This run uses the IHP SG13G2 PDK with a modified .lib file. The gates' delay, capacitance and power values were changed, so the results differ from those of the original IHP SG13G2. The other PDK files (.lef, .gds, wire RC) are unchanged.

$ cat src/rtl/core_pkg.sv
// rtl/core_pkg.sv - shared core widths
// Purpose: data/address width and byte-mask width used by the memory arbiter.
package core_pkg;
  localparam int unsigned Xlen     = 32;
  localparam int unsigned MaskBits = Xlen / 8;
endpackage

$ cat src/rtl/mem_arbiter_if.sv
// rtl/mem_arbiter_if.sv - fetch/LSU/memory bus bundle for mem_arbiter
// Purpose: groups the fetch, LSU and shared-memory handshake and data signals.
// Modports:
//   master - arbiter side: takes requests, drives memory request and responses
//   slave  - environment side: drives requests, memory ready and memory responses
interface mem_arbiter_if;
  logic                         if_valid_i;
  logic                         if_ready_o;
  logic [core_pkg::Xlen-1:0]    if_addr_i;
  logic [core_pkg::Xlen-1:0]    if_rdata_o;
  logic                         if_rvalid_o;

  logic                         ls_valid_i;
  logic                         ls_ready_o;
  logic [core_pkg::Xlen-1:0]    ls_addr_i;
  logic [core_pkg::Xlen-1:0]    ls_wdata_i;
  logic [core_pkg::MaskBits-1:0] ls_wmask_i;
  logic [core_pkg::Xlen-1:0]    ls_rdata_o;
  logic                         ls_rvalid_o;

  logic                         mem_valid_o;
  logic                         mem_ready_i;
  logic [core_pkg::Xlen-1:0]    mem_addr_o;
  logic [core_pkg::Xlen-1:0]    mem_wdata_o;
  logic [core_pkg::MaskBits-1:0] mem_wmask_o;
  logic [core_pkg::Xlen-1:0]    mem_rdata_i;
  logic                         mem_rvalid_i;

  modport master (
    input  if_valid_i, if_addr_i,
    output if_ready_o, if_rdata_o, if_rvalid_o,
    input  ls_valid_i, ls_addr_i, ls_wdata_i, ls_wmask_i,
    output ls_ready_o, ls_rdata_o, ls_rvalid_o,
    output mem_valid_o, mem_addr_o, mem_wdata_o, mem_wmask_o,
    input  mem_ready_i, mem_rdata_i, mem_rvalid_i
  );

  modport slave (
    output if_valid_i, if_addr_i,
    input  if_ready_o, if_rdata_o, if_rvalid_o,
    output ls_valid_i, ls_addr_i, ls_wdata_i, ls_wmask_i,
    input  ls_ready_o, ls_rdata_o, ls_rvalid_o,
    input  mem_valid_o, mem_addr_o, mem_wdata_o, mem_wmask_o,
    output mem_ready_i, mem_rdata_i, mem_rvalid_i
  );
endinterface

$ cat src/rtl/mem_arbiter.sv
// rtl/mem_arbiter.sv - two-requester arbiter onto one in-order memory port
// Purpose: arbitrates fetch and LSU requests onto a shared memory port with
//   zero-cycle request latency, locks the winner while the port stalls, and
//   routes in-order responses back using a FIFO of source IDs.
// Ports:
//   clk_i  - clock
//   rst_i  - asynchronous active-high reset
//   bus    - mem_arbiter_if.master (fetch, LSU and memory handshakes/data)
//   err_o  - sticky: a response arrived with nothing outstanding
// Parameter: MaxOutstanding - accepted-but-unanswered requests (power of two, 1..8)
// Build option: MEM_ARB_ROUND_ROBIN_EN - ties go to the requester not granted at
//   the last acceptance; otherwise the LSU always wins ties.
module mem_arbiter #(
  parameter int unsigned MaxOutstanding = 2
) (
  input  logic          clk_i,
  input  logic          rst_i,
  mem_arbiter_if.master bus,
  output logic          err_o
);
  localparam int unsigned PtrW = (MaxOutstanding > 1) ? $clog2(MaxOutstanding) : 1;
  localparam int unsigned CntW = $clog2(MaxOutstanding + 1);

  typedef enum logic {StOpen, StLocked} state_e;

  state_e            state_q, state_d;
  logic              sel_q, sel_d;        // latched source while locked (1 = LSU)
  logic              sel;                 // source currently presented
  logic              open_sel;
  logic              tie_pick;            // source chosen when both are valid
  logic              req_valid;
  logic              mem_valid;
  logic              accept;
  logic              pop;
  logic              head;
  logic              full;
  logic              err_q, err_d;
  logic [PtrW-1:0]   wr_ptr_q, wr_ptr_d;
  logic [PtrW-1:0]   rd_ptr_q, rd_ptr_d;
  logic [CntW-1:0]   count_q, count_d;
  logic              fifo_q [MaxOutstanding];

  function automatic logic [PtrW-1:0] ptr_inc(input logic [PtrW-1:0] p);
    if (p == PtrW'(MaxOutstanding - 1)) return '0;
    return p + PtrW'(1);
  endfunction

`ifdef MEM_ARB_ROUND_ROBIN_EN
  logic last_q;   // source granted at the last acceptance (1 = LSU)

  assign tie_pick = ~last_q;

  always_ff @(posedge clk_i or posedge rst_i) begin
    if (rst_i) begin
      last_q <= 1'b0;
    end else if (accept) begin
      last_q <= sel;
    end
  end
`else
  assign tie_pick = 1'b1;
`endif

  // Full comes from the registered count so a same-cycle pop cannot unblock.
  assign full     = (count_q == CntW'(MaxOutstanding));
  assign open_sel = (bus.if_valid_i && bus.ls_valid_i) ? tie_pick : bus.ls_valid_i;

  always_comb begin
    state_d   = state_q;
    sel_d     = sel_q;
    sel       = sel_q;
    req_valid = 1'b0;
    if (state_q == StOpen) begin
      sel       = open_sel;
      req_valid = (bus.if_valid_i || bus.ls_valid_i) && !full;
    end else begin
      req_valid = sel_q ? bus.ls_valid_i : bus.if_valid_i;
    end
    mem_valid = req_valid && !rst_i;
    if (state_q == StOpen) begin
      if (mem_valid && !bus.mem_ready_i) begin
        state_d = StLocked;
        sel_d   = sel;
      end
    end else if (bus.mem_ready_i) begin
      state_d = StOpen;
    end
  end

  assign accept          = mem_valid && bus.mem_ready_i;
  assign bus.mem_valid_o = mem_valid;
  assign bus.mem_addr_o  = sel ? bus.ls_addr_i  : bus.if_addr_i;
  assign bus.mem_wdata_o = sel ? bus.ls_wdata_i : '0;
  assign bus.mem_wmask_o = sel ? bus.ls_wmask_i : '0;
  assign bus.if_ready_o  = accept && !sel;
  assign bus.ls_ready_o  = accept && sel;

  // Responses are in order, so the FIFO head names the requester being answered.
  assign pop             = bus.mem_rvalid_i && (count_q != '0) && !rst_i;
  assign head            = fifo_q[rd_ptr_q];
  assign bus.if_rvalid_o = pop && !head;
  assign bus.ls_rvalid_o = pop && head;
  assign bus.if_rdata_o  = bus.mem_rdata_i;
  assign bus.ls_rdata_o  = bus.mem_rdata_i;

  always_comb begin
    wr_ptr_d = accept ? ptr_inc(wr_ptr_q) : wr_ptr_q;
    rd_ptr_d = pop    ? ptr_inc(rd_ptr_q) : rd_ptr_q;
    count_d  = count_q;
    if (accept && !pop) count_d = count_q + CntW'(1);
    if (!accept && pop) count_d = count_q - CntW'(1);
    err_d    = err_q || (bus.mem_rvalid_i && (count_q == '0));
  end

  always_ff @(posedge clk_i or posedge rst_i) begin
    if (rst_i) begin
      state_q  <= StOpen;
      sel_q    <= 1'b0;
      wr_ptr_q <= '0;
      rd_ptr_q <= '0;
      count_q  <= '0;
      err_q    <= 1'b0;
    end else begin
      state_q  <= state_d;
      sel_q    <= sel_d;
      wr_ptr_q <= wr_ptr_d;
      rd_ptr_q <= rd_ptr_d;
      count_q  <= count_d;
      err_q    <= err_d;
    end
  end

  // ID storage needs no reset: entries are only read below the valid count.
  always_ff @(posedge clk_i) begin
    if (accept) fifo_q[wr_ptr_q] <= sel;
  end

  assign err_o = err_q;
endmodule
$ cat src/flat_wrapper.sv
// flat-port wrapper written by rule: the top's interface ports become plain ports
module mem_arbiter_flat 
#(
  parameter int unsigned MaxOutstanding = 2
)
  (clk_i, rst_i, err_o, bus_if_valid_i, bus_if_addr_i, bus_if_ready_o, bus_if_rdata_o, bus_if_rvalid_o, bus_ls_valid_i, bus_ls_addr_i, bus_ls_wdata_i, bus_ls_wmask_i, bus_ls_ready_o, bus_ls_rdata_o, bus_ls_rvalid_o, bus_mem_valid_o, bus_mem_addr_o, bus_mem_wdata_o, bus_mem_wmask_o, bus_mem_ready_i, bus_mem_rdata_i, bus_mem_rvalid_i);
  mem_arbiter_if bus_i ();
  input  logic clk_i;
  input  logic rst_i;
  output logic err_o;
  input wire logic [$bits(bus_i.if_valid_i)-1:0] bus_if_valid_i;
  input wire logic [$bits(bus_i.if_addr_i)-1:0] bus_if_addr_i;
  output wire logic [$bits(bus_i.if_ready_o)-1:0] bus_if_ready_o;
  output wire logic [$bits(bus_i.if_rdata_o)-1:0] bus_if_rdata_o;
  output wire logic [$bits(bus_i.if_rvalid_o)-1:0] bus_if_rvalid_o;
  input wire logic [$bits(bus_i.ls_valid_i)-1:0] bus_ls_valid_i;
  input wire logic [$bits(bus_i.ls_addr_i)-1:0] bus_ls_addr_i;
  input wire logic [$bits(bus_i.ls_wdata_i)-1:0] bus_ls_wdata_i;
  input wire logic [$bits(bus_i.ls_wmask_i)-1:0] bus_ls_wmask_i;
  output wire logic [$bits(bus_i.ls_ready_o)-1:0] bus_ls_ready_o;
  output wire logic [$bits(bus_i.ls_rdata_o)-1:0] bus_ls_rdata_o;
  output wire logic [$bits(bus_i.ls_rvalid_o)-1:0] bus_ls_rvalid_o;
  output wire logic [$bits(bus_i.mem_valid_o)-1:0] bus_mem_valid_o;
  output wire logic [$bits(bus_i.mem_addr_o)-1:0] bus_mem_addr_o;
  output wire logic [$bits(bus_i.mem_wdata_o)-1:0] bus_mem_wdata_o;
  output wire logic [$bits(bus_i.mem_wmask_o)-1:0] bus_mem_wmask_o;
  input wire logic [$bits(bus_i.mem_ready_i)-1:0] bus_mem_ready_i;
  input wire logic [$bits(bus_i.mem_rdata_i)-1:0] bus_mem_rdata_i;
  input wire logic [$bits(bus_i.mem_rvalid_i)-1:0] bus_mem_rvalid_i;
  assign bus_i.if_valid_i = bus_if_valid_i;
  assign bus_i.if_addr_i = bus_if_addr_i;
  assign bus_if_ready_o = bus_i.if_ready_o;
  assign bus_if_rdata_o = bus_i.if_rdata_o;
  assign bus_if_rvalid_o = bus_i.if_rvalid_o;
  assign bus_i.ls_valid_i = bus_ls_valid_i;
  assign bus_i.ls_addr_i = bus_ls_addr_i;
  assign bus_i.ls_wdata_i = bus_ls_wdata_i;
  assign bus_i.ls_wmask_i = bus_ls_wmask_i;
  assign bus_ls_ready_o = bus_i.ls_ready_o;
  assign bus_ls_rdata_o = bus_i.ls_rdata_o;
  assign bus_ls_rvalid_o = bus_i.ls_rvalid_o;
  assign bus_mem_valid_o = bus_i.mem_valid_o;
  assign bus_mem_addr_o = bus_i.mem_addr_o;
  assign bus_mem_wdata_o = bus_i.mem_wdata_o;
  assign bus_mem_wmask_o = bus_i.mem_wmask_o;
  assign bus_i.mem_ready_i = bus_mem_ready_i;
  assign bus_i.mem_rdata_i = bus_mem_rdata_i;
  assign bus_i.mem_rvalid_i = bus_mem_rvalid_i;
  mem_arbiter #(.MaxOutstanding(MaxOutstanding)) u_core (.clk_i(clk_i), .rst_i(rst_i), .bus(bus_i), .err_o(err_o));
endmodule
$ cat config.mk
export PLATFORM = ihp-sg13g2
export DESIGN_NAME = mem_arbiter_flat
export DESIGN_NICKNAME = d
export VERILOG_FILES = /design/src/rtl/core_pkg.sv /design/src/rtl/mem_arbiter_if.sv /design/src/rtl/mem_arbiter.sv /design/src/flat_wrapper.sv
export SDC_FILE = /design/constraint.sdc
export NUM_CORES = 1
export LEC_CHECK = 0
export ABC_AREA = 1
export BUFFER_PORTS_ARGS = -buffer_cell sg13g2_buf_2
export CORE_MARGIN = 22
export CORE_UTILIZATION = 31
export CTS_CLUSTER_SIZE = 6
export DETAILED_ROUTE_END_ITERATION = 16
export GPL_TIMING_DRIVEN = 1
export LIB_FILES = /design/modified/sg13g2_stdcell_typ_1p20V_25C.lib
export PLACE_DENSITY = 0.82
export RECOVER_POWER = 25
export SETUP_SLACK_MARGIN = 0.02
export SLEW_MARGIN = 10
export SYNTH_ARGS = -nofsm -noshare
export SYNTH_HDL_FRONTEND = slang
export SYNTH_SLANG_ARGS = --single-unit
export TNS_END_PERCENT = 20
$ cat constraint.sdc
create_clock -name clk_i -period 0.9 [get_ports clk_i]
set_input_delay 0.135 -clock clk_i [delete_from_list [all_inputs] [get_ports clk_i]]
set_output_delay 0.135 -clock clk_i [all_outputs]
set_load 0.01 [all_outputs]
$ cat ihp-sg13g2_excerpts/config.mk
# Excerpt of ihp-sg13g2/config.mk
# The design's config.mk overrides what is set with ?=.
export DONT_USE_CELLS += \
sg13g2_lgcp_1 \
sg13g2_sighold \
sg13g2_slgcp_1 \
sg13g2_dfrbp_2
export IO_PLACER_V ?= Metal2
export IO_PLACER_H ?= Metal3
export MIN_ROUTING_LAYER    ?= Metal2
export MAX_ROUTING_LAYER    ?= Metal5
$ cat ihp-sg13g2_excerpts/tech.lef
# Excerpt of ihp-sg13g2/lef/sg13g2_tech.lef
LAYER Metal2
  TYPE ROUTING ;
  DIRECTION VERTICAL ;
  PITCH 0.48 ;
  WIDTH 0.20 ;
END Metal2
LAYER Metal3
  TYPE ROUTING ;
  DIRECTION HORIZONTAL ;
  PITCH 0.42 ;
  WIDTH 0.20 ;
END Metal3
LAYER Metal4
  TYPE ROUTING ;
  DIRECTION VERTICAL ;
  PITCH 0.48 ;
  WIDTH 0.20 ;
END Metal4
LAYER Metal5
  TYPE ROUTING ;
  DIRECTION HORIZONTAL ;
  PITCH 0.42 ;
  WIDTH 0.20 ;
END Metal5
# Excerpt of ihp-sg13g2/lef/sg13g2_stdcell.lef
SITE CoreSite
  CLASS CORE ;
  SIZE 0.48 BY 3.78 ;
END CoreSite
$ cat ihp-sg13g2_excerpts/setRC.tcl
# Excerpt of ihp-sg13g2/setRC.tcl
# Resistance in kohm and capacitance in pF, per um of wire. Final timing uses extracted values instead.
set_layer_rc -layer Metal2 -resistance 2.53519E-03 -capacitance 1.69121E-04
set_layer_rc -layer Metal3 -resistance 1.54329E-03 -capacitance 1.82832E-04
set_layer_rc -layer Metal4 -resistance 6.31424E-04 -capacitance 1.66454E-04
set_layer_rc -layer Metal5 -resistance 6.84051E-04 -capacitance 8.57431E-05
set_wire_rc -signal -resistance 2.07259E-03 -capacitance 1.73072E-04
set_wire_rc -clock -resistance 2.48603E-03 -capacitance 1.44812E-04
$ cat ihp-sg13g2_excerpts/modified/cells.lib
/* modified .lib: these are not the original PDK's values */
/* Excerpt of the modified library that the flow read. Cells: for some kinds of gate, the type with
   the most instances after synthesis of the first run. It also covers part of the worst setup path
   after layout of the first run. Delay tables are given for some arcs of that path, cut to the rows
   and columns near its slews and loads. Of an arc's conditions, only those that set its delay on
   the path are kept. Further tables are examples, with their first few index points only.
   Everything else is left out. */
/* /design/modified/sg13g2_stdcell_typ_1p20V_25C.lib (modified) */
library (sg13g2_stdcell_typ_1p20V_25C) {
  delay_model : table_lookup;
  capacitive_load_unit (1,pf);
  leakage_power_unit : "1pW";
  time_unit : "1ns";
  voltage_unit : "1V";
  nom_voltage : 1.2;
  power_lut_template (POWER_7x7ds1) {
    variable_1 : input_transition_time;
    variable_2 : total_output_net_capacitance;
  }
  lu_table_template (TIMING_DELAY_7x7ds1) {
    variable_1 : input_net_transition;
    variable_2 : total_output_net_capacitance;
  }
  power_lut_template (passive_POWER_7x1ds1) {
    variable_1 : input_transition_time;
  }
  cell (sg13g2_a21o_1) {
    area : 12.7008;
    cell_leakage_power : 93.3946;
    pin (X) {
      direction : "output";
      function : "((A1*A2)+B1)";
      timing () {
        related_pin : "A1";
        timing_sense : positive_unate;
        timing_type : combinational;
        cell_rise (TIMING_DELAY_7x7ds1) {
          index_1 ("0.0186, 0.0966, 0.174");
          index_2 ("0.001, 0.0234");
          values ( \
            "0.0597688, 0.11208", \
            "0.0863158, 0.13872", \
            "0.10513, 0.158364" \
          );
        }
      }
    }
    pin (A1) {
      direction : "input";
      capacitance : 0.00358721;
    }
    pin (A2) {
      direction : "input";
      capacitance : 0.00370569;
    }
    pin (B1) {
      direction : "input";
      capacitance : 0.00347375;
    }
  }
  cell (sg13g2_and2_1) {
    area : 9.072;
    cell_leakage_power : 111.464;
    pin (X) {
      direction : "output";
      function : "(A*B)";
      timing () {
        related_pin : "A";
        timing_sense : positive_unate;
        timing_type : combinational;
        cell_rise (TIMING_DELAY_7x7ds1) {
          index_1 ("0.0186, 0.0966, 0.174");
          index_2 ("0.001, 0.0234");
          values ( \
            "0.0397785, 0.0810492", \
            "0.0590923, 0.100947", \
            "0.0717666, 0.114117" \
          );
        }
      }
    }
    pin (A) {
      direction : "input";
      capacitance : 0.00333075;
    }
    pin (B) {
      direction : "input";
      capacitance : 0.00332232;
    }
  }
  cell (sg13g2_buf_1) {
    area : 7.2576;
    cell_leakage_power : 73.9124;
    pin (X) {
      direction : "output";
      function : "A";
      internal_power () {
        related_pin : "A";
        rise_power (POWER_7x7ds1) {
          index_1 ("0.0186, 0.0966");
          index_2 ("0.001, 0.0234, 0.039");
          values ( \
            "0.00708588, 0.00759428, 0.00758122", \
            "0.00674938, 0.0071661, 0.00726133" \
          );
        }
      }
    }
    pin (A) {
      direction : "input";
      capacitance : 0.00269343;
    }
  }
  cell (sg13g2_buf_2) {
    area : 9.072;
    pin (X) {
      direction : "output";
      function : "A";
      timing () {
        related_pin : "A";
        timing_sense : positive_unate;
        timing_type : combinational;
        cell_fall (TIMING_DELAY_7x7ds1) {
          index_1 ("0.0186, 0.0966, 0.174");
          index_2 ("0.001, 0.0468");
          values ( \
            "0.053722, 0.10786", \
            "0.0856493, 0.140931", \
            "0.10664, 0.163598" \
          );
        }
      }
    }
    pin (A) {
      direction : "input";
      capacitance : 0.00311692;
    }
  }
  cell (sg13g2_buf_8) {
    area : 23.5872;
    pin (X) {
      direction : "output";
      function : "A";
      timing () {
        related_pin : "A";
        timing_sense : positive_unate;
        timing_type : combinational;
        cell_rise (TIMING_DELAY_7x7ds1) {
          index_1 ("0.0186, 0.0966, 0.174");
          index_2 ("0.001, 0.1872");
          values ( \
            "0.049166, 0.113266", \
            "0.0824371, 0.147572", \
            "0.104083, 0.170945" \
          );
        }
      }
    }
    pin (A) {
      direction : "input";
      capacitance : 0.0101933;
    }
  }
  cell (sg13g2_dfrbpq_1) {
    area : 48.9888;
    cell_leakage_power : 204.206;
    pin (Q) {
      direction : "output";
      function : "IQ";
    }
    pin (CLK) {
      direction : "input";
      capacitance : 0.00293586;
      internal_power () {
        rise_power (passive_POWER_7x1ds1) {
          index_1 ("0.0186, 0.0966");
          values ( \
            "0.0146922, 0.0141785" \
          );
        }
      }
    }
    pin (D) {
      direction : "input";
      capacitance : 0.0015048;
    }
    pin (RESET_B) {
      direction : "input";
      capacitance : 0.00539186;
    }
    ff (IQ,IQN) {
      clear : "RESET_B'";
      clocked_on : "CLK";
      next_state : "D";
    }
  }
  cell (sg13g2_dfrbpq_2) {
    area : 50.8032;
    pin (Q) {
      direction : "output";
      function : "IQ";
      timing () {
        related_pin : "CLK";
        timing_sense : non_unate;
        timing_type : rising_edge;
        cell_fall (TIMING_DELAY_7x7ds1) {
          index_1 ("0.0186, 0.0966");
          index_2 ("0.001, 0.0468, 0.078");
          values ( \
            "0.160124, 0.220002, 0.253659", \
            "0.196198, 0.256007, 0.2897" \
          );
        }
      }
    }
    pin (CLK) {
      direction : "input";
      capacitance : 0.0029458;
    }
    pin (D) {
      direction : "input";
      capacitance : 0.00150868;
    }
    pin (RESET_B) {
      direction : "input";
      capacitance : 0.00543856;
    }
    ff (IQ,IQN) {
      clear : "RESET_B'";
      clocked_on : "CLK";
      next_state : "D";
    }
  }
  cell (sg13g2_inv_1) {
    area : 5.4432;
    cell_leakage_power : 25.8313;
    pin (Y) {
      direction : "output";
      function : "!(A)";
      timing () {
        related_pin : "A";
        timing_sense : negative_unate;
        timing_type : combinational;
        cell_rise (TIMING_DELAY_7x7ds1) {
          index_1 ("0.0186, 0.0966");
          index_2 ("0.001, 0.0234, 0.039");
          values ( \
            "0.0121332, 0.0500892, 0.0756008", \
            "0.0235017, 0.0751536, 0.101682" \
          );
        }
      }
    }
    pin (A) {
      direction : "input";
      capacitance : 0.00309685;
    }
  }
  cell (sg13g2_mux2_1) {
    area : 18.144;
    cell_leakage_power : 98.5356;
    pin (X) {
      direction : "output";
      function : "(!S*A0)+(S*A1)";
      timing () {
        related_pin : "S";
        timing_sense : negative_unate;
        timing_type : combinational;
        when : "(A0 * !A1)";
        cell_fall (TIMING_DELAY_7x7ds1) {
          index_1 ("0.0186, 0.0966");
          index_2 ("0.001, 0.0234");
          values ( \
            "0.128905, 0.190356", \
            "0.159953, 0.221337" \
          );
        }
      }
      internal_power () {
        related_pin : "S";
        rise_power (POWER_7x7ds1) {
          index_1 ("0.0186, 0.0966");
          index_2 ("0.001, 0.0234, 0.039");
          values ( \
            "0.00753372, 0.00784962, 0.00787244", \
            "0.00745791, 0.00775779, 0.00780626" \
          );
        }
      }
    }
    pin (A0) {
      direction : "input";
      capacitance : 0.00369813;
    }
    pin (A1) {
      direction : "input";
      capacitance : 0.00383653;
    }
    pin (S) {
      direction : "input";
      capacitance : 0.00671691;
    }
  }
  cell (sg13g2_nand2_1) {
    area : 7.2576;
    cell_leakage_power : 47.9349;
    pin (Y) {
      direction : "output";
      function : "!(A*B)";
      timing () {
        related_pin : "A";
        timing_sense : negative_unate;
        timing_type : combinational;
        cell_rise (TIMING_DELAY_7x7ds1) {
          index_1 ("0.0186, 0.0966, 0.174");
          index_2 ("0.001, 0.0234, 0.039");
          values ( \
            "0.0131764, 0.050379, 0.0754557", \
            "0.0253492, 0.0751175, 0.101089", \
            "0.031424, 0.0947186, 0.123792" \
          );
        }
      }
    }
    pin (A) {
      direction : "input";
      capacitance : 0.00343426;
    }
    pin (B) {
      direction : "input";
      capacitance : 0.00354396;
    }
  }
  cell (sg13g2_nor2_2) {
    area : 10.8864;
    cell_leakage_power : 116.103;
    pin (Y) {
      direction : "output";
      function : "!(A+B)";
      timing () {
        related_pin : "A";
        timing_sense : negative_unate;
        timing_type : combinational;
        cell_rise (TIMING_DELAY_7x7ds1) {
          index_1 ("0.0186, 0.0966, 0.174");
          index_2 ("0.001, 0.0234, 0.039");
          values ( \
            "0.0267883, 0.072218, 0.103061", \
            "0.0426551, 0.0930906, 0.124475", \
            "0.0507215, 0.109296, 0.142511" \
          );
        }
      }
    }
    pin (A) {
      direction : "input";
      capacitance : 0.00771842;
    }
    pin (B) {
      direction : "input";
      capacitance : 0.00745375;
    }
  }
  cell (sg13g2_o21ai_1) {
    area : 9.072;
    cell_leakage_power : 53.1888;
    pin (Y) {
      direction : "output";
      function : "!((A1+A2)*B1)";
      timing () {
        related_pin : "A2";
        timing_sense : negative_unate;
        timing_type : combinational;
        cell_rise (TIMING_DELAY_7x7ds1) {
          index_1 ("0.0186, 0.0966");
          index_2 ("0.001, 0.0234, 0.039");
          values ( \
            "0.0421083, 0.155782, 0.23309", \
            "0.0632861, 0.181434, 0.258996" \
          );
        }
      }
    }
    pin (A1) {
      direction : "input";
      capacitance : 0.00337155;
    }
    pin (A2) {
      direction : "input";
      capacitance : 0.0033406;
    }
    pin (B1) {
      direction : "input";
      capacitance : 0.00320963;
    }
  }
  cell (sg13g2_tiehi) {
    area : 7.2576;
    cell_leakage_power : 33.6783;
    pin (L_HI) {
      direction : "output";
      function : "1";
    }
  }
  cell (sg13g2_xnor2_1) {
    area : 14.5152;
    cell_leakage_power : 99.3312;
    pin (Y) {
      direction : "output";
      function : "!(A^B)";
      timing () {
        related_pin : "A";
        timing_sense : non_unate;
        timing_type : combinational;
        cell_rise (TIMING_DELAY_7x7ds1) {
          index_1 ("0.0186, 0.0966");
          index_2 ("0.001, 0.0234, 0.039");
          values ( \
            "0.0386212, 0.132355, 0.196206", \
            "0.0581758, 0.155194, 0.219304" \
          );
        }
      }
    }
    pin (A) {
      direction : "input";
      capacitance : 0.0084889;
    }
    pin (B) {
      direction : "input";
      capacitance : 0.00768335;
    }
  }
}
Results with the modified .lib:
; ---- Word-level counts from Yosys, hierarchy flattened
; Memories as Yosys holds them, arrays and structs flattened.
; Index checks and enable logic that the tools add are counted.
[totals]
regBits = 7
ram_bits = 2
input_bits = 138
output_inout_bits = 138
word_cells = 60
mem_count = 1
[op_classes]
n_addsub = 4
eq_ne = 1
mux = 20
n_bitwise = 1
reduce_logical = 27
[mem_list]
columns = name, depth, word_bits, rd, rd_ports_with_merged_regs, write_ports, line
row1 = u_core.fifo_q, 2, 1, 1, 0, 1, mem_arbiter.sv:41  ; logic fifo_q [MaxOutstanding];
[ops]
columns = op, count
row1 = two-way mux 32 bit, 2
row2 = two-way mux 1 bit, 15
row3 = logical AND 1 bit, 14
row4 = zero test 1 bit, 7
row5 = two-way mux 2 bit, 2
row6 = two-way mux 4 bit, 1
row7 = nonzero test 2 bit, 2
row8 = adder 1 bit (second input constant), 2
row9 = adder 2 x 1 -> 2 bit (second input constant), 1
row10 = == test 2 bit (second input constant), 1
row11 = zero test 2 bit, 1
row12 = logical OR 1 bit, 2
row13 = AND reduction 2 bit, 1
row14 = subtractor 2 x 1 -> 2 bit (second input constant), 1
row15 = NOT 1 bit, 1

; ---- Longest topological paths before layout
; Gate-level depths: netlist of the first run.
[depth]
depth_word = 9
ltp_mapped = 9
depth_no_buf = 9

; ---- Worst setup path before layout of the first run
; Ideal clock, no wire load.
[synth_timing]
path_type = reg2out
startpoint = register u_core.state_q
endpoint = output bus_mem_addr_o[0]
t_arrival_ns = 0.632
required_time_ns = 0.765
path_slack_ns = 0.133
path_stages_with_launch = 5
n_path_buf = 2
cell_sequence = dfrbpq_1 -> o21ai_1 -> buf_8 -> buf_16 -> mux2_1
[synth_via]
elab_chain_cells = 2
[synth_rtl]
columns = item, line
row1 = from (decl), mem_arbiter.sv:26  ; state_e state_q, state_d;
row2 = from (signal assigned), mem_arbiter.sv:117  ; state_q <= StOpen;
row3 = from (signal assigned), mem_arbiter.sv:124  ; state_q <= state_d;
row4 = two-way mux 1 bit, mem_arbiter.sv:73  ; if (state_q == StOpen) begin
row5 = two-way mux 32 bit, mem_arbiter.sv:92  ; assign bus.mem_addr_o = sel ? bus.ls_addr_i : bus.if_addr_i;
row6 = to (decl), flat_wrapper.sv:24  ; output wire logic [$bits(bus_i.mem_addr_o)-1:0] bus_mem_addr_o;
; No other way between the ends.

; ---- Worst setup path after layout of the first run
[layout_timing]
startpoint = register u_core.state_q
endpoint = output bus_mem_addr_o[29]
; The elaborated chain is that of the path after synthesis.

; ---- The excerpt's cells in the synthesized netlist of the first run
[synth_cell_usage]
columns = cell_type, count, area_um2
row1 = buf_1, 64, 464.5
row2 = nand2_1, 60, 435.5
row3 = inv_1, 50, 272.2
row4 = mux2_1, 32, 580.6
row5 = dfrbpq_1, 9, 440.9
row6 = o21ai_1, 5, 45.4
row7 = buf_2, 3, 27.2
row8 = buf_8, 2, 47.2
row9 = and2_1, 2, 18.1
row10 = xnor2_1, 1, 14.5
row11 = a21o_1, 1, 12.7
row12 = nor2_2, 1, 10.9
row13 = tiehi, 1, 7.3
row14 = other types (7), 18, 270.3
row15 = all cells, 249, 2647.2

; ---- Slew, load and delay along the final worst setup path of the first run
; Loads are pin plus wire capacitance. Wire resistance can move a delay away from a plain table lookup.
[layout_path_start]
path_type = reg2out
launch_clk_at_ns = 0.1474
[layout_arcs]
columns = cell_type, pins, edges, input_wire_delay_ns, in_slew_ns, fanout, load_cap_pF, cell_delay_ns
row1 = dfrbpq_2, CLK -> Q, rise -> fall, 0.0000, 0.0360, 3, 0.0115, 0.1819
row2 = o21ai_1, A2 -> Y, fall -> rise, 0.0001, 0.0299, 2, 0.0160, 0.1214
row3 = buf_8, A -> X, rise -> rise, 0.0002, 0.1337, 7, 0.0610, 0.1137
row4 = buf_8, A -> X, rise -> rise, 0.0009, 0.0406, 2, 0.0329, 0.0695
row5 = buf_16, A -> X, rise -> rise, 0.0004, 0.0262, 7, 0.0615, 0.0626
row6 = mux2_1, S -> X, rise -> fall, 0.0008, 0.0252, 1, 0.0083, 0.1515
row7 = buf_2, A -> X, fall -> fall, 0.0001, 0.0451, 1, 0.0133, 0.0792
[layout_path_end]
t_arrival_ns = 0.9298
required_time_ns = 0.7650
path_slack_ns = -0.1648

Results with the modified .lib:
==> impl_metrics.env, run 1 <==
export IMPL_outcome="finished with violations"
export IMPL_violations="setup timing"
export IMPL_worstSetupPathType="reg -> out"
export IMPL_std_cell_rows=24
export IMPL_path_max_fanout=7
export IMPL_drive_gt1_share_pct=54.99
export IMPL_mostFrequentLayoutCells="buf_2 (178), nand2_1 (56), inv_1 (44)"
export IMPL_period_share_pct=118.3
export IMPL_drtAntennaViolNets=0
export IMPL_grt_pass1_vias=1919
export IMPL_required_ns=0.76
export IMPL_cpLargestDelayFamily="buffers and inverters"
export IMPL_finalPower_mw=3.451
export IMPL_fin_area_um2=4248
export IMPL_min_from="bus_mem_ready_i"
export IMPL_synth_warnings=1
export IMPL_r2r_slack_ns=0.07
export IMPL_hpwl_mm=10.08
export IMPL_maxCapViolations=0
export IMPL_synth_compound_area_share_pct=2.193
export IMPL_worst_path_buf_inv=4
export IMPL_io_buffers=179
export IMPL_holdPathEnd="u_core.state_q$_DFF_PP0_"
export IMPL_ys_types=20
export IMPL_fin_ws_ns=-0.1648
export IMPL_fin_crit_ns=1.065
export IMPL_cts_tree="done"
export IMPL_drt_pass1_iterations=4
export IMPL_hold_violations=0
export IMPL_clkSinkCount=9
export IMPL_final_common_cell="buf_2"
export IMPL_clock_fmax_mhz=939.1
export IMPL_die_area_um2=18610
export IMPL_fin_nets=530
export IMPL_avgSynthCellArea_um2=10.63
export IMPL_insertedDiodeCount=0
export IMPL_crit_path_end_kind="primary output"
export IMPL_clock_latency_ns=0.15
export IMPL_grt_setup_unrepaired="true"
export IMPL_path_cells="o21ai_1 -> buf_8 -> buf_8 -> buf_16 -> mux2_1 -> buf_2"
export IMPL_remaining_drc_errors=0
export IMPL_final_setup_viol_count=70
export IMPL_synth_seq_cells=9
export IMPL_path_common_cell="buf_8"
export IMPL_peakVddDrop_mv=7.701
export IMPL_h_tree_depth=1
export IMPL_relSlewSlack_pct=92.46
export IMPL_reg2reg_from="u_core.state_q$_DFF_PP0_"
export IMPL_synthesis_area_um2=2647
export IMPL_fin_skew_ns=0.0009394
export IMPL_globalplace_congestion=0.6541
export IMPL_route_detailed_wl_per_inst_um=28.49
export IMPL_power_density_nw_per_um2=812.6
export IMPL_timing_rr_end="u_core.count_q[1]$_DFFE_PP0P_"
export IMPL_syn_inst=249
export IMPL_grt_overflow=0
export IMPL_cp_depth=6
export IMPL_drt_wl_total_mm=11.14
export IMPL_syn2layout_area_growth_pct=60.45
export IMPL_r2r_cells=10
export IMPL_start_kind="flip-flop"
export IMPL_drv_fanout=0
export IMPL_start_util_pct=31.66
export IMPL_post_dp_cell_area_um2=3870
export IMPL_die_h_um=136.4
export IMPL_worst_path_largest_cell_delay_ns=0.18
export IMPL_cts_hold_buf=0
export IMPL_synthSimpleGateAreaFrac_pct=22.34
export IMPL_grt_start_max_net_pins=9
export IMPL_vias=1861
export IMPL_dr_first_iter_drc_count=65
export IMPL_p_leak_nw=172.1
export IMPL_pin_count=276
export IMPL_worst_pin_slew_ns=0.1891
export IMPL_antenna_found_initial=0
export IMPL_synth_xor_area_share_pct=0.5483
export IMPL_taps=0
export IMPL_die_w_um=136.4
export IMPL_startpoint="u_core.state_q$_DFF_PP0_"
export IMPL_hold_path_class="in -> reg"
export IMPL_seq_area_frac_synth_pct=16.66
export IMPL_synth_comb_area_leader="buffers and inverters"
export IMPL_cts_root_buffer="buf_4"
export IMPL_numCtsBuffers=3
export IMPL_arrival_ns=0.93
export IMPL_crit_slowest_cell="dfrbpq_2"
export IMPL_clockBufferDepth=2
export IMPL_maxSlewViolCount=0
export IMPL_synthMuxAreaShare_pct=21.93
export IMPL_grt_first_pass_wirelength_mm=15.15
export IMPL_grtUsageTotal_pct=7.991
export IMPL_clkTransAtPathRegs_ns=0.04
export IMPL_design_core_area_um2=8361
export IMPL_avgViaCountPerCell=4.760
export IMPL_min_path_cells=4
cells in the mapped netlist:
master	n	area share, %
a21o_1	1	0.48
and2_1	2	0.69
buf_1	64	18
buf_16	3	5.1
buf_2	3	1.0
buf_8	2	1.8
dfrbpq_1	9	17
inv_1	50	10
inv_2	1	0.27
mux2_1	32	22
nand2_1	60	16
nand2b_1	3	1.0
nand3_1	8	2.7
nand4_1	1	0.41
nor2_1	1	0.27
nor2_2	1	0.41
nor2b_1	1	0.34
o21ai_1	5	1.7
tiehi	1	0.27
xnor2_1	1	0.55
tightest hold or removal path: stages:
cell and delay (ns):
buf_2 0.06, inv_1 0.02, o21ai_1 0.03, inv_1 0.02
where the power goes:
part           internal [mW]  switching [mW]
sequential              1.01          0.0775
clock                  0.157           0.102
combinational           1.21           0.893
total                   2.38            1.07
routing by layer:
metal / track usage, % / vias up / wire [um]
Metal5: 0 / - / 0
Metal4: 0.05234 / 0 / 156
Metal3: 13.78 / 20 / 5297
Metal2: 18.71 / 873 / 5687
Metal1: - / 968 / -
registers in the layout (all words and copies together) (netlist names):
signal / flops
u_core.sel_q: 1
u_core.fifo_q: 2
u_core.err_o: 1
u_core.rd_ptr_q: 1
u_core.count_q: 2
u_core.state_q: 1
u_core.wr_ptr_q: 1
logic make-up after synthesis:
kind of cell           Yosys count
buffers and inverters          123
AND/OR/NAND/NOR                 77
multiplexers                    32
flip-flops                       9
AO/OA/AOI/OAI                    6
XOR/XNOR                         1
other                            1
metrics by stage:
step / instances / hold slack (ns) / util (%) / TNS, ns / setup slack, ns
after CTS: 390 / 0.1421 / 49.67 / -8.527 / -0.1810
after global placement: 380 / 0.2359 / 46.12 / -0.1578 / -0.02227
after floorplan: 250 / 0.2192 / - / 0 / 0.1333
after detailed placement: 382 / 0.2392 / 46.29 / -4.761 / -0.2507
after global routing: 391 / 0.1451 / 50.80 / -11.13 / -0.2159
final: 391 / 0.1427 / 50.80 / -7.531 / -0.1648
worst max-delay path by stage:
stage | end | slack (ns)
detailed placement | bus_mem_addr_o[12] | -0.25
global route | bus_mem_addr_o[23] | -0.22
CTS | bus_mem_addr_o[29] | -0.18
global placement | bus_mem_addr_o[13] | -0.02
finish | bus_mem_addr_o[29] | -0.16
floorplan | bus_mem_addr_o[0] | 0.13
final cells by class:
class                      count  area (um^2)
sequential                     9        444.5
clock inverter                 1        5.443
multi-input combinational    116         1259
inverter                      51        292.1
timing repair buffer         209         2188
clock buffer                   3        43.55
tie                            2        14.52
fill                         507         4113
repair_timing:
| item | 4_1_cts | 5_1_grt |
|---|---|---|
| gates resized for setup | 30 | 11 |
| pin swaps | 1 | 0 |
| gates cloned | 0 | 0 |
| setup buffers | 6 | 1 |
| setup endpoints to repair | 70 | 73 |
| hold endpoints to repair | 0 | 0 |
(Power assumes the default switching activity.)
==> run 2: changes to the inputs <==
--- a/config.mk
+++ b/config.mk
@@ -7,13 +7,14 @@
 export LEC_CHECK = 0
 export ABC_AREA = 1
 export BUFFER_PORTS_ARGS = -buffer_cell sg13g2_buf_2
-export CORE_MARGIN = 22
-export CORE_UTILIZATION = 31
+export CELL_PAD_IN_SITES_DETAIL_PLACEMENT = 1
+export CELL_PAD_IN_SITES_GLOBAL_PLACEMENT = 2
+export CORE_UTILIZATION = 13
 export CTS_CLUSTER_SIZE = 6
 export DETAILED_ROUTE_END_ITERATION = 16
 export GPL_TIMING_DRIVEN = 1
 export LIB_FILES = /design/modified/sg13g2_stdcell_typ_1p20V_25C.lib
-export PLACE_DENSITY = 0.82
+export PLACE_DENSITY_LB_ADDON = 0.1
 export RECOVER_POWER = 25
 export SETUP_SLACK_MARGIN = 0.02
 export SLEW_MARGIN = 10
Results with the modified .lib:
==> impl_metrics.env, run 2 (same netlist as run 1, synthesis figures left out) <==
export IMPL_outcome="finished with violations"
export IMPL_violations="setup timing"
export IMPL_period_share_pct=111.6
export IMPL_cts_tree="done"
export IMPL_vias=1681
export IMPL_avgViaCountPerCell=4.366
export IMPL_finalPower_mw=3.624
export IMPL_fin_crit_ns=1.004
export IMPL_p_comb_share_pct=57.9
export IMPL_fin_nets=524
export IMPL_hold_path_class="in -> reg"
export IMPL_die_area_um2=31580
export IMPL_clockBufferDepth=2
export IMPL_cts_root_buffer="buf_8"
export IMPL_drtAntennaViolNets=0
export IMPL_grt_pass1_vias=2038
export IMPL_start_util_pct=13.32
export IMPL_syn2layout_area_growth_pct=62.03
export IMPL_crit_path_end_kind="primary output"
export IMPL_fin_ws_ns=-0.1040
export IMPL_h_tree_depth=1
export IMPL_reg_top3="u_core.count_q x2, u_core.fifo_q x2"
export IMPL_route_detailed_wl_per_inst_um=30.39
export IMPL_final_common_cell="buf_2"
export IMPL_utilization_pct=21.59
export IMPL_reg2reg_from="u_core.state_q$_DFF_PP0_"
export IMPL_grt_setup_unrepaired="true"
export IMPL_io_buffers=179
export IMPL_globalplace_congestion=0.6314
export IMPL_post_dp_cell_area_um2=3881
export IMPL_holdPathEnd="u_core.state_q$_DFF_PP0_"
export IMPL_cts_hold_buf=0
export IMPL_remaining_drc_errors=0
export IMPL_power_frac_clock_pct=12.2
export IMPL_taps=0
export IMPL_die_h_um=177.7
export IMPL_hold_violations=0
export IMPL_grt_start_max_net_pins=9
export IMPL_power_density_nw_per_um2=844.9
export IMPL_fin_area_um2=4289
export IMPL_grt_first_pass_wirelength_mm=16.13
export IMPL_fin_skew_ns=0.001097
export IMPL_die_w_um=177.7
export IMPL_mostFrequentLayoutCells="buf_2 (173), nand2_1 (51), inv_1 (41)"
export IMPL_required_ns=0.76
export IMPL_drt_wl_total_mm=11.70
export IMPL_start_kind="flip-flop"
export IMPL_clkSinkCount=9
export IMPL_min_from="bus_mem_ready_i"
export IMPL_path_max_fanout=8
export IMPL_maxCapViolations=0
export IMPL_startpoint="u_core.state_q$_DFF_PP0_"
export IMPL_min_path_cells=4
export IMPL_swShare_pct=30.30
export IMPL_hpwl_mm=10.54
export IMPL_p_leak_nw=565.4
export IMPL_design_core_area_um2=19870
export IMPL_placedCellCount=378
export IMPL_p_switching_mw=1.098
export IMPL_clock_fmax_mhz=996.0
export IMPL_insertedDiodeCount=0
export IMPL_arrival_ns=0.87
export IMPL_finalSetupTns_ns=-4.127
export IMPL_dp_worst_setup_slack_ns=-0.02597
export IMPL_peakVddDrop_mv=6.454
export IMPL_whs_ns=0.1853
export IMPL_timing_rr_end="u_core.count_q[1]$_DFFE_PP0P_"
export IMPL_grt_overflow=0
export IMPL_maxSlewViolCount=0
export IMPL_drive_gt1_share_pct=57.14
export IMPL_p_int_mw=2.525
export IMPL_relSlewSlack_pct=93.66
export IMPL_std_cell_rows=37
export IMPL_drv_fanout=0
export IMPL_worst_pin_slew_ns=0.1589
export IMPL_r2r_cells=10
export IMPL_antenna_found_initial=0
export IMPL_dr_first_iter_drc_count=23
export IMPL_numCtsBuffers=3
export IMPL_grtUsageTotal_pct=4.782
export IMPL_pin_count=276
export IMPL_clock_latency_ns=0.11
export IMPL_clkTransAtPathRegs_ns=0.02
export IMPL_worstSetupPathType="reg -> out"
export IMPL_final_setup_viol_count=62
export IMPL_r2r_slack_ns=0.08
export IMPL_stdcell_count=385
export IMPL_nFillCells=1575
export IMPL_drt_pass1_iterations=4
export IMPL_pwr_share_seq_pct=29.9
-- run 2: changes by cell type in the layout (fill, tap and decap cells not counted), sizes merged --
cell  delta
buf      -6
-- run 2: layout make-up --
| class | count | area (um^2) | share of cell area (%) |
|---|---|---|---|
| Clock buffer | 3 | 70.76 | 1.650 |
| Clock inverter | 1 | 5.443 | 0.1269 |
| Inverter | 51 | 297.6 | 6.937 |
| Multi-Input combinational cell | 116 | 1277 | 29.78 |
| Sequential cell | 9 | 442.7 | 10.32 |
| Tie cell | 2 | 14.52 | 0.3384 |
| Timing Repair Buffer | 203 | 2181 | 50.85 |
-- run 2: worst max-delay path: stages, from the launching register on --
cell      delay, ns
dfrbpq_2       0.18
o21ai_1        0.12
buf_2          0.13
buf_8          0.09
mux2_1         0.15
buf_2          0.08
-- run 2: power by group through the flow --
stage                     Sequential (mW)  Clock [mW]  Combinational (mW)
after global routing                 1.10       0.473                2.28
after floorplan                      1.07           0                1.14
after global placement               1.09           0                1.85
final                                1.08       0.444                2.10
after CTS                            1.09       0.457                1.90
after detailed placement             1.09           0                1.84
-- run 2: what timing repair did --
action / CTS / global route
setup buffers: 1 / 2
gates resized for setup: 8 / 34
pin swaps: 1 / 0
endpoints found under the setup margin: 70 / 72
-- run 2: worst max path at each step --
stage                              end
finish              bus_mem_addr_o[19]
global route        bus_mem_addr_o[19]
CTS                 bus_mem_addr_o[19]
detailed placement  bus_mem_addr_o[28]
global placement    bus_mem_wdata_o[8]
floorplan            bus_mem_addr_o[0]
-- run 2: layer usage --
layer   global-route usage, %  vias up  wire length, um
Metal1                      -      953                -
Metal2                  10.19      722             5791
Metal3                  8.938        6             5877
Metal4                0.05727        0               32
Metal5                      0        -                0
==> run 3: changes to the inputs <==
==> constraint.sdc (replaced) <==
create_clock -name clk_i -period 0.93 [get_ports clk_i]
set_input_delay 0.1395 -clock clk_i [delete_from_list [all_inputs] [get_ports clk_i]]
set_output_delay 0.1395 -clock clk_i [all_outputs]
set_load 0.01 [all_outputs]
Results with the modified .lib:
==> impl_metrics.env, run 3 (same netlist as run 1, synthesis figures left out) <==
export IMPL_numCtsBuffers=3
export IMPL_cpLargestDelayFamily="buffers and inverters"
export IMPL_vias=1716
export IMPL_worst_pin_slew_ns=0.1553
export IMPL_syn2layout_area_growth_pct=53.12
export IMPL_avgViaCountPerCell=4.480
export IMPL_wl_metal3_mm=5.883
export IMPL_final_setup_viol_count=53
export IMPL_finalSetupTns_ns=-2.337
export IMPL_stdcell_count=383
export IMPL_required_ns=0.79
export IMPL_relSlewSlack_pct=93.81
export IMPL_finalPower_mw=3.319
export IMPL_hpwl_mm=10.58
export IMPL_nFillCells=1585
export IMPL_drv_fanout=0
export IMPL_grt_pass1_vias=2038
export IMPL_start_kind="flip-flop"
export IMPL_wl_metal4_um=96
export IMPL_final_common_cell="buf_2"
export IMPL_grtUsageTotal_pct=4.775
export IMPL_start_util_pct=13.32
export IMPL_grt_overflow=0
export IMPL_maxCapViolations=0
export IMPL_fin_crit_ns=1.001
export IMPL_design_core_area_um2=19870
export IMPL_cts_hold_buf=0
export IMPL_taps=0
export IMPL_peakVddDrop_mv=9.228
export IMPL_path_cells="o21ai_1 -> buf_8 -> buf_2 -> mux2_1 -> buf_2"
export IMPL_whs_ns=0.1897
export IMPL_die_h_um=177.7
export IMPL_antenna_found_initial=0
export IMPL_post_dp_cell_area_um2=3872
export IMPL_clkTransAtPathRegs_ns=0.02
export IMPL_cts_root_buffer="buf_8"
export IMPL_path_common_cell="buf_2"
export IMPL_fin_nets=522
export IMPL_outcome="finished with violations"
export IMPL_hold_path_class="in -> reg"
export IMPL_placedCellCount=377
export IMPL_crit_path_end_kind="primary output"
export IMPL_cts_tree="done"
export IMPL_grt_start_max_net_pins=9
export IMPL_insertedDiodeCount=0
export IMPL_power_density_nw_per_um2=818.8
export IMPL_worst_path_largest_cell_delay_ns=0.18
export IMPL_remaining_drc_errors=0
export IMPL_drt_metal2_wl_mm=5.548
export IMPL_io_buffers=179
export IMPL_crit_slowest_cell="dfrbpq_2"
export IMPL_fin_ws_ns=-0.07077
export IMPL_p_leak_nw=570.0
export IMPL_violations="setup timing"
export IMPL_worstSetupPathType="reg -> out"
export IMPL_globalplace_congestion=0.6322
export IMPL_clockBufferDepth=2
export IMPL_fin_area_um2=4053
export IMPL_clkSinkCount=9
export IMPL_die_area_um2=31580
export IMPL_std_cell_rows=37
export IMPL_grt_setup_unrepaired="true"
export IMPL_h_tree_depth=1
export IMPL_pin_count=276
export IMPL_drt_wl_total_mm=11.53
export IMPL_clock_latency_ns=0.11
export IMPL_fin_skew_ns=0.001888
export IMPL_worst_path_buf_inv=3
export IMPL_mostFrequentLayoutCells="buf_2 (182), nand2_1 (60), inv_1 (50)"
export IMPL_reg_top3="u_core.count_q x2, u_core.fifo_q x2"
export IMPL_drt_pass1_iterations=4
export IMPL_dr_first_iter_drc_count=24
export IMPL_drive_gt1_share_pct=52.22
export IMPL_arrival_ns=0.86
export IMPL_maxSlewViolCount=0
export IMPL_period_share_pct=107.6
export IMPL_route_detailed_wl_per_inst_um=30.10
export IMPL_die_w_um=177.7
export IMPL_grt_first_pass_wirelength_mm=16.16
export IMPL_hold_violations=0
export IMPL_drtAntennaViolNets=0
export IMPL_path_max_fanout=8
export IMPL_clock_fmax_mhz=999.2
run 3: changes by cell type in the layout (fill, tap and decap cells not counted), sizes merged:
cell  change
buf       -2
run 3: path summary, 6_finish.rpt:
check,to,cells after the start,startpoint,slack (ns)
setup / recovery,bus_mem_addr_o[14],5,u_core.state_q$_DFF_PP0_,-0.07
hold / removal,u_core.state_q$_DFF_PP0_,4,bus_mem_ready_i,0.19
setup reg to reg,u_core.count_q[1]$_DFFE_PP0P_,10,u_core.state_q$_DFF_PP0_,0.11
hold reg to reg,u_core.fifo_q[0]$_DFFE_PP_,2,u_core.fifo_q[0]$_DFFE_PP_,0.25
max in group asynchronous,u_core.rd_ptr_q$_DFFE_PP0P_,3,rst_i,0.48
min in group asynchronous,u_core.state_q$_DFF_PP0_,2,rst_i,0.28
run 3: final cells by class:
cell class / instances / area (um^2) / share of cell area [%]
clock buffers: 3 / 70.76 / 1.746
repair buffers: 201 / 1994 / 49.19
multi-input cells: 116 / 1245 / 30.71
flip-flops and latches: 9 / 442.7 / 10.92
clock inverters: 1 / 5.443 / 0.1343
inverters: 51 / 281.2 / 6.938
tie cells: 2 / 14.52 / 0.3581
run 3: repair_timing:
item | in CTS | in global routing
pin swaps | 1 | 0
setup endpoints to repair | 69 | 71
hold endpoints to repair | 0 | 0
setup buffers | 0 | 2
gates resized for setup | 9 | 2
run 3: report_power, final:
| group | switching [mW] | internal [mW] |
|---|---|---|
| registers | 0.0722 | 0.974 |
| logic | 0.816 | 1.03 |
| clock network | 0.125 | 0.300 |
| total | 1.01 | 2.31 |
run 3: per-stage QoR:
stage	util [%]	setup slack [ns]
after global routing	20.40	-0.1602
after detailed placement	19.49	-0.01320
after global placement	19.49	-0.01225
after floorplan	-	0.1588
after CTS	20.11	-0.09881
final	20.40	-0.07077
run 3: tightest hold or removal path, stage by stage:
cell and delay [ns]:
buf_2 0.06, inv_1 0.03, o21ai_1 0.03, inv_1 0.02
run 3: per-layer routing:
layer	global-route usage (%)	up-vias	part of all wire [%]
Metal5	0	-	0
Metal3	9.072	6	51
Metal4	0.05727	0	0.83
Metal2	9.993	759	48
Metal1	-	951	-
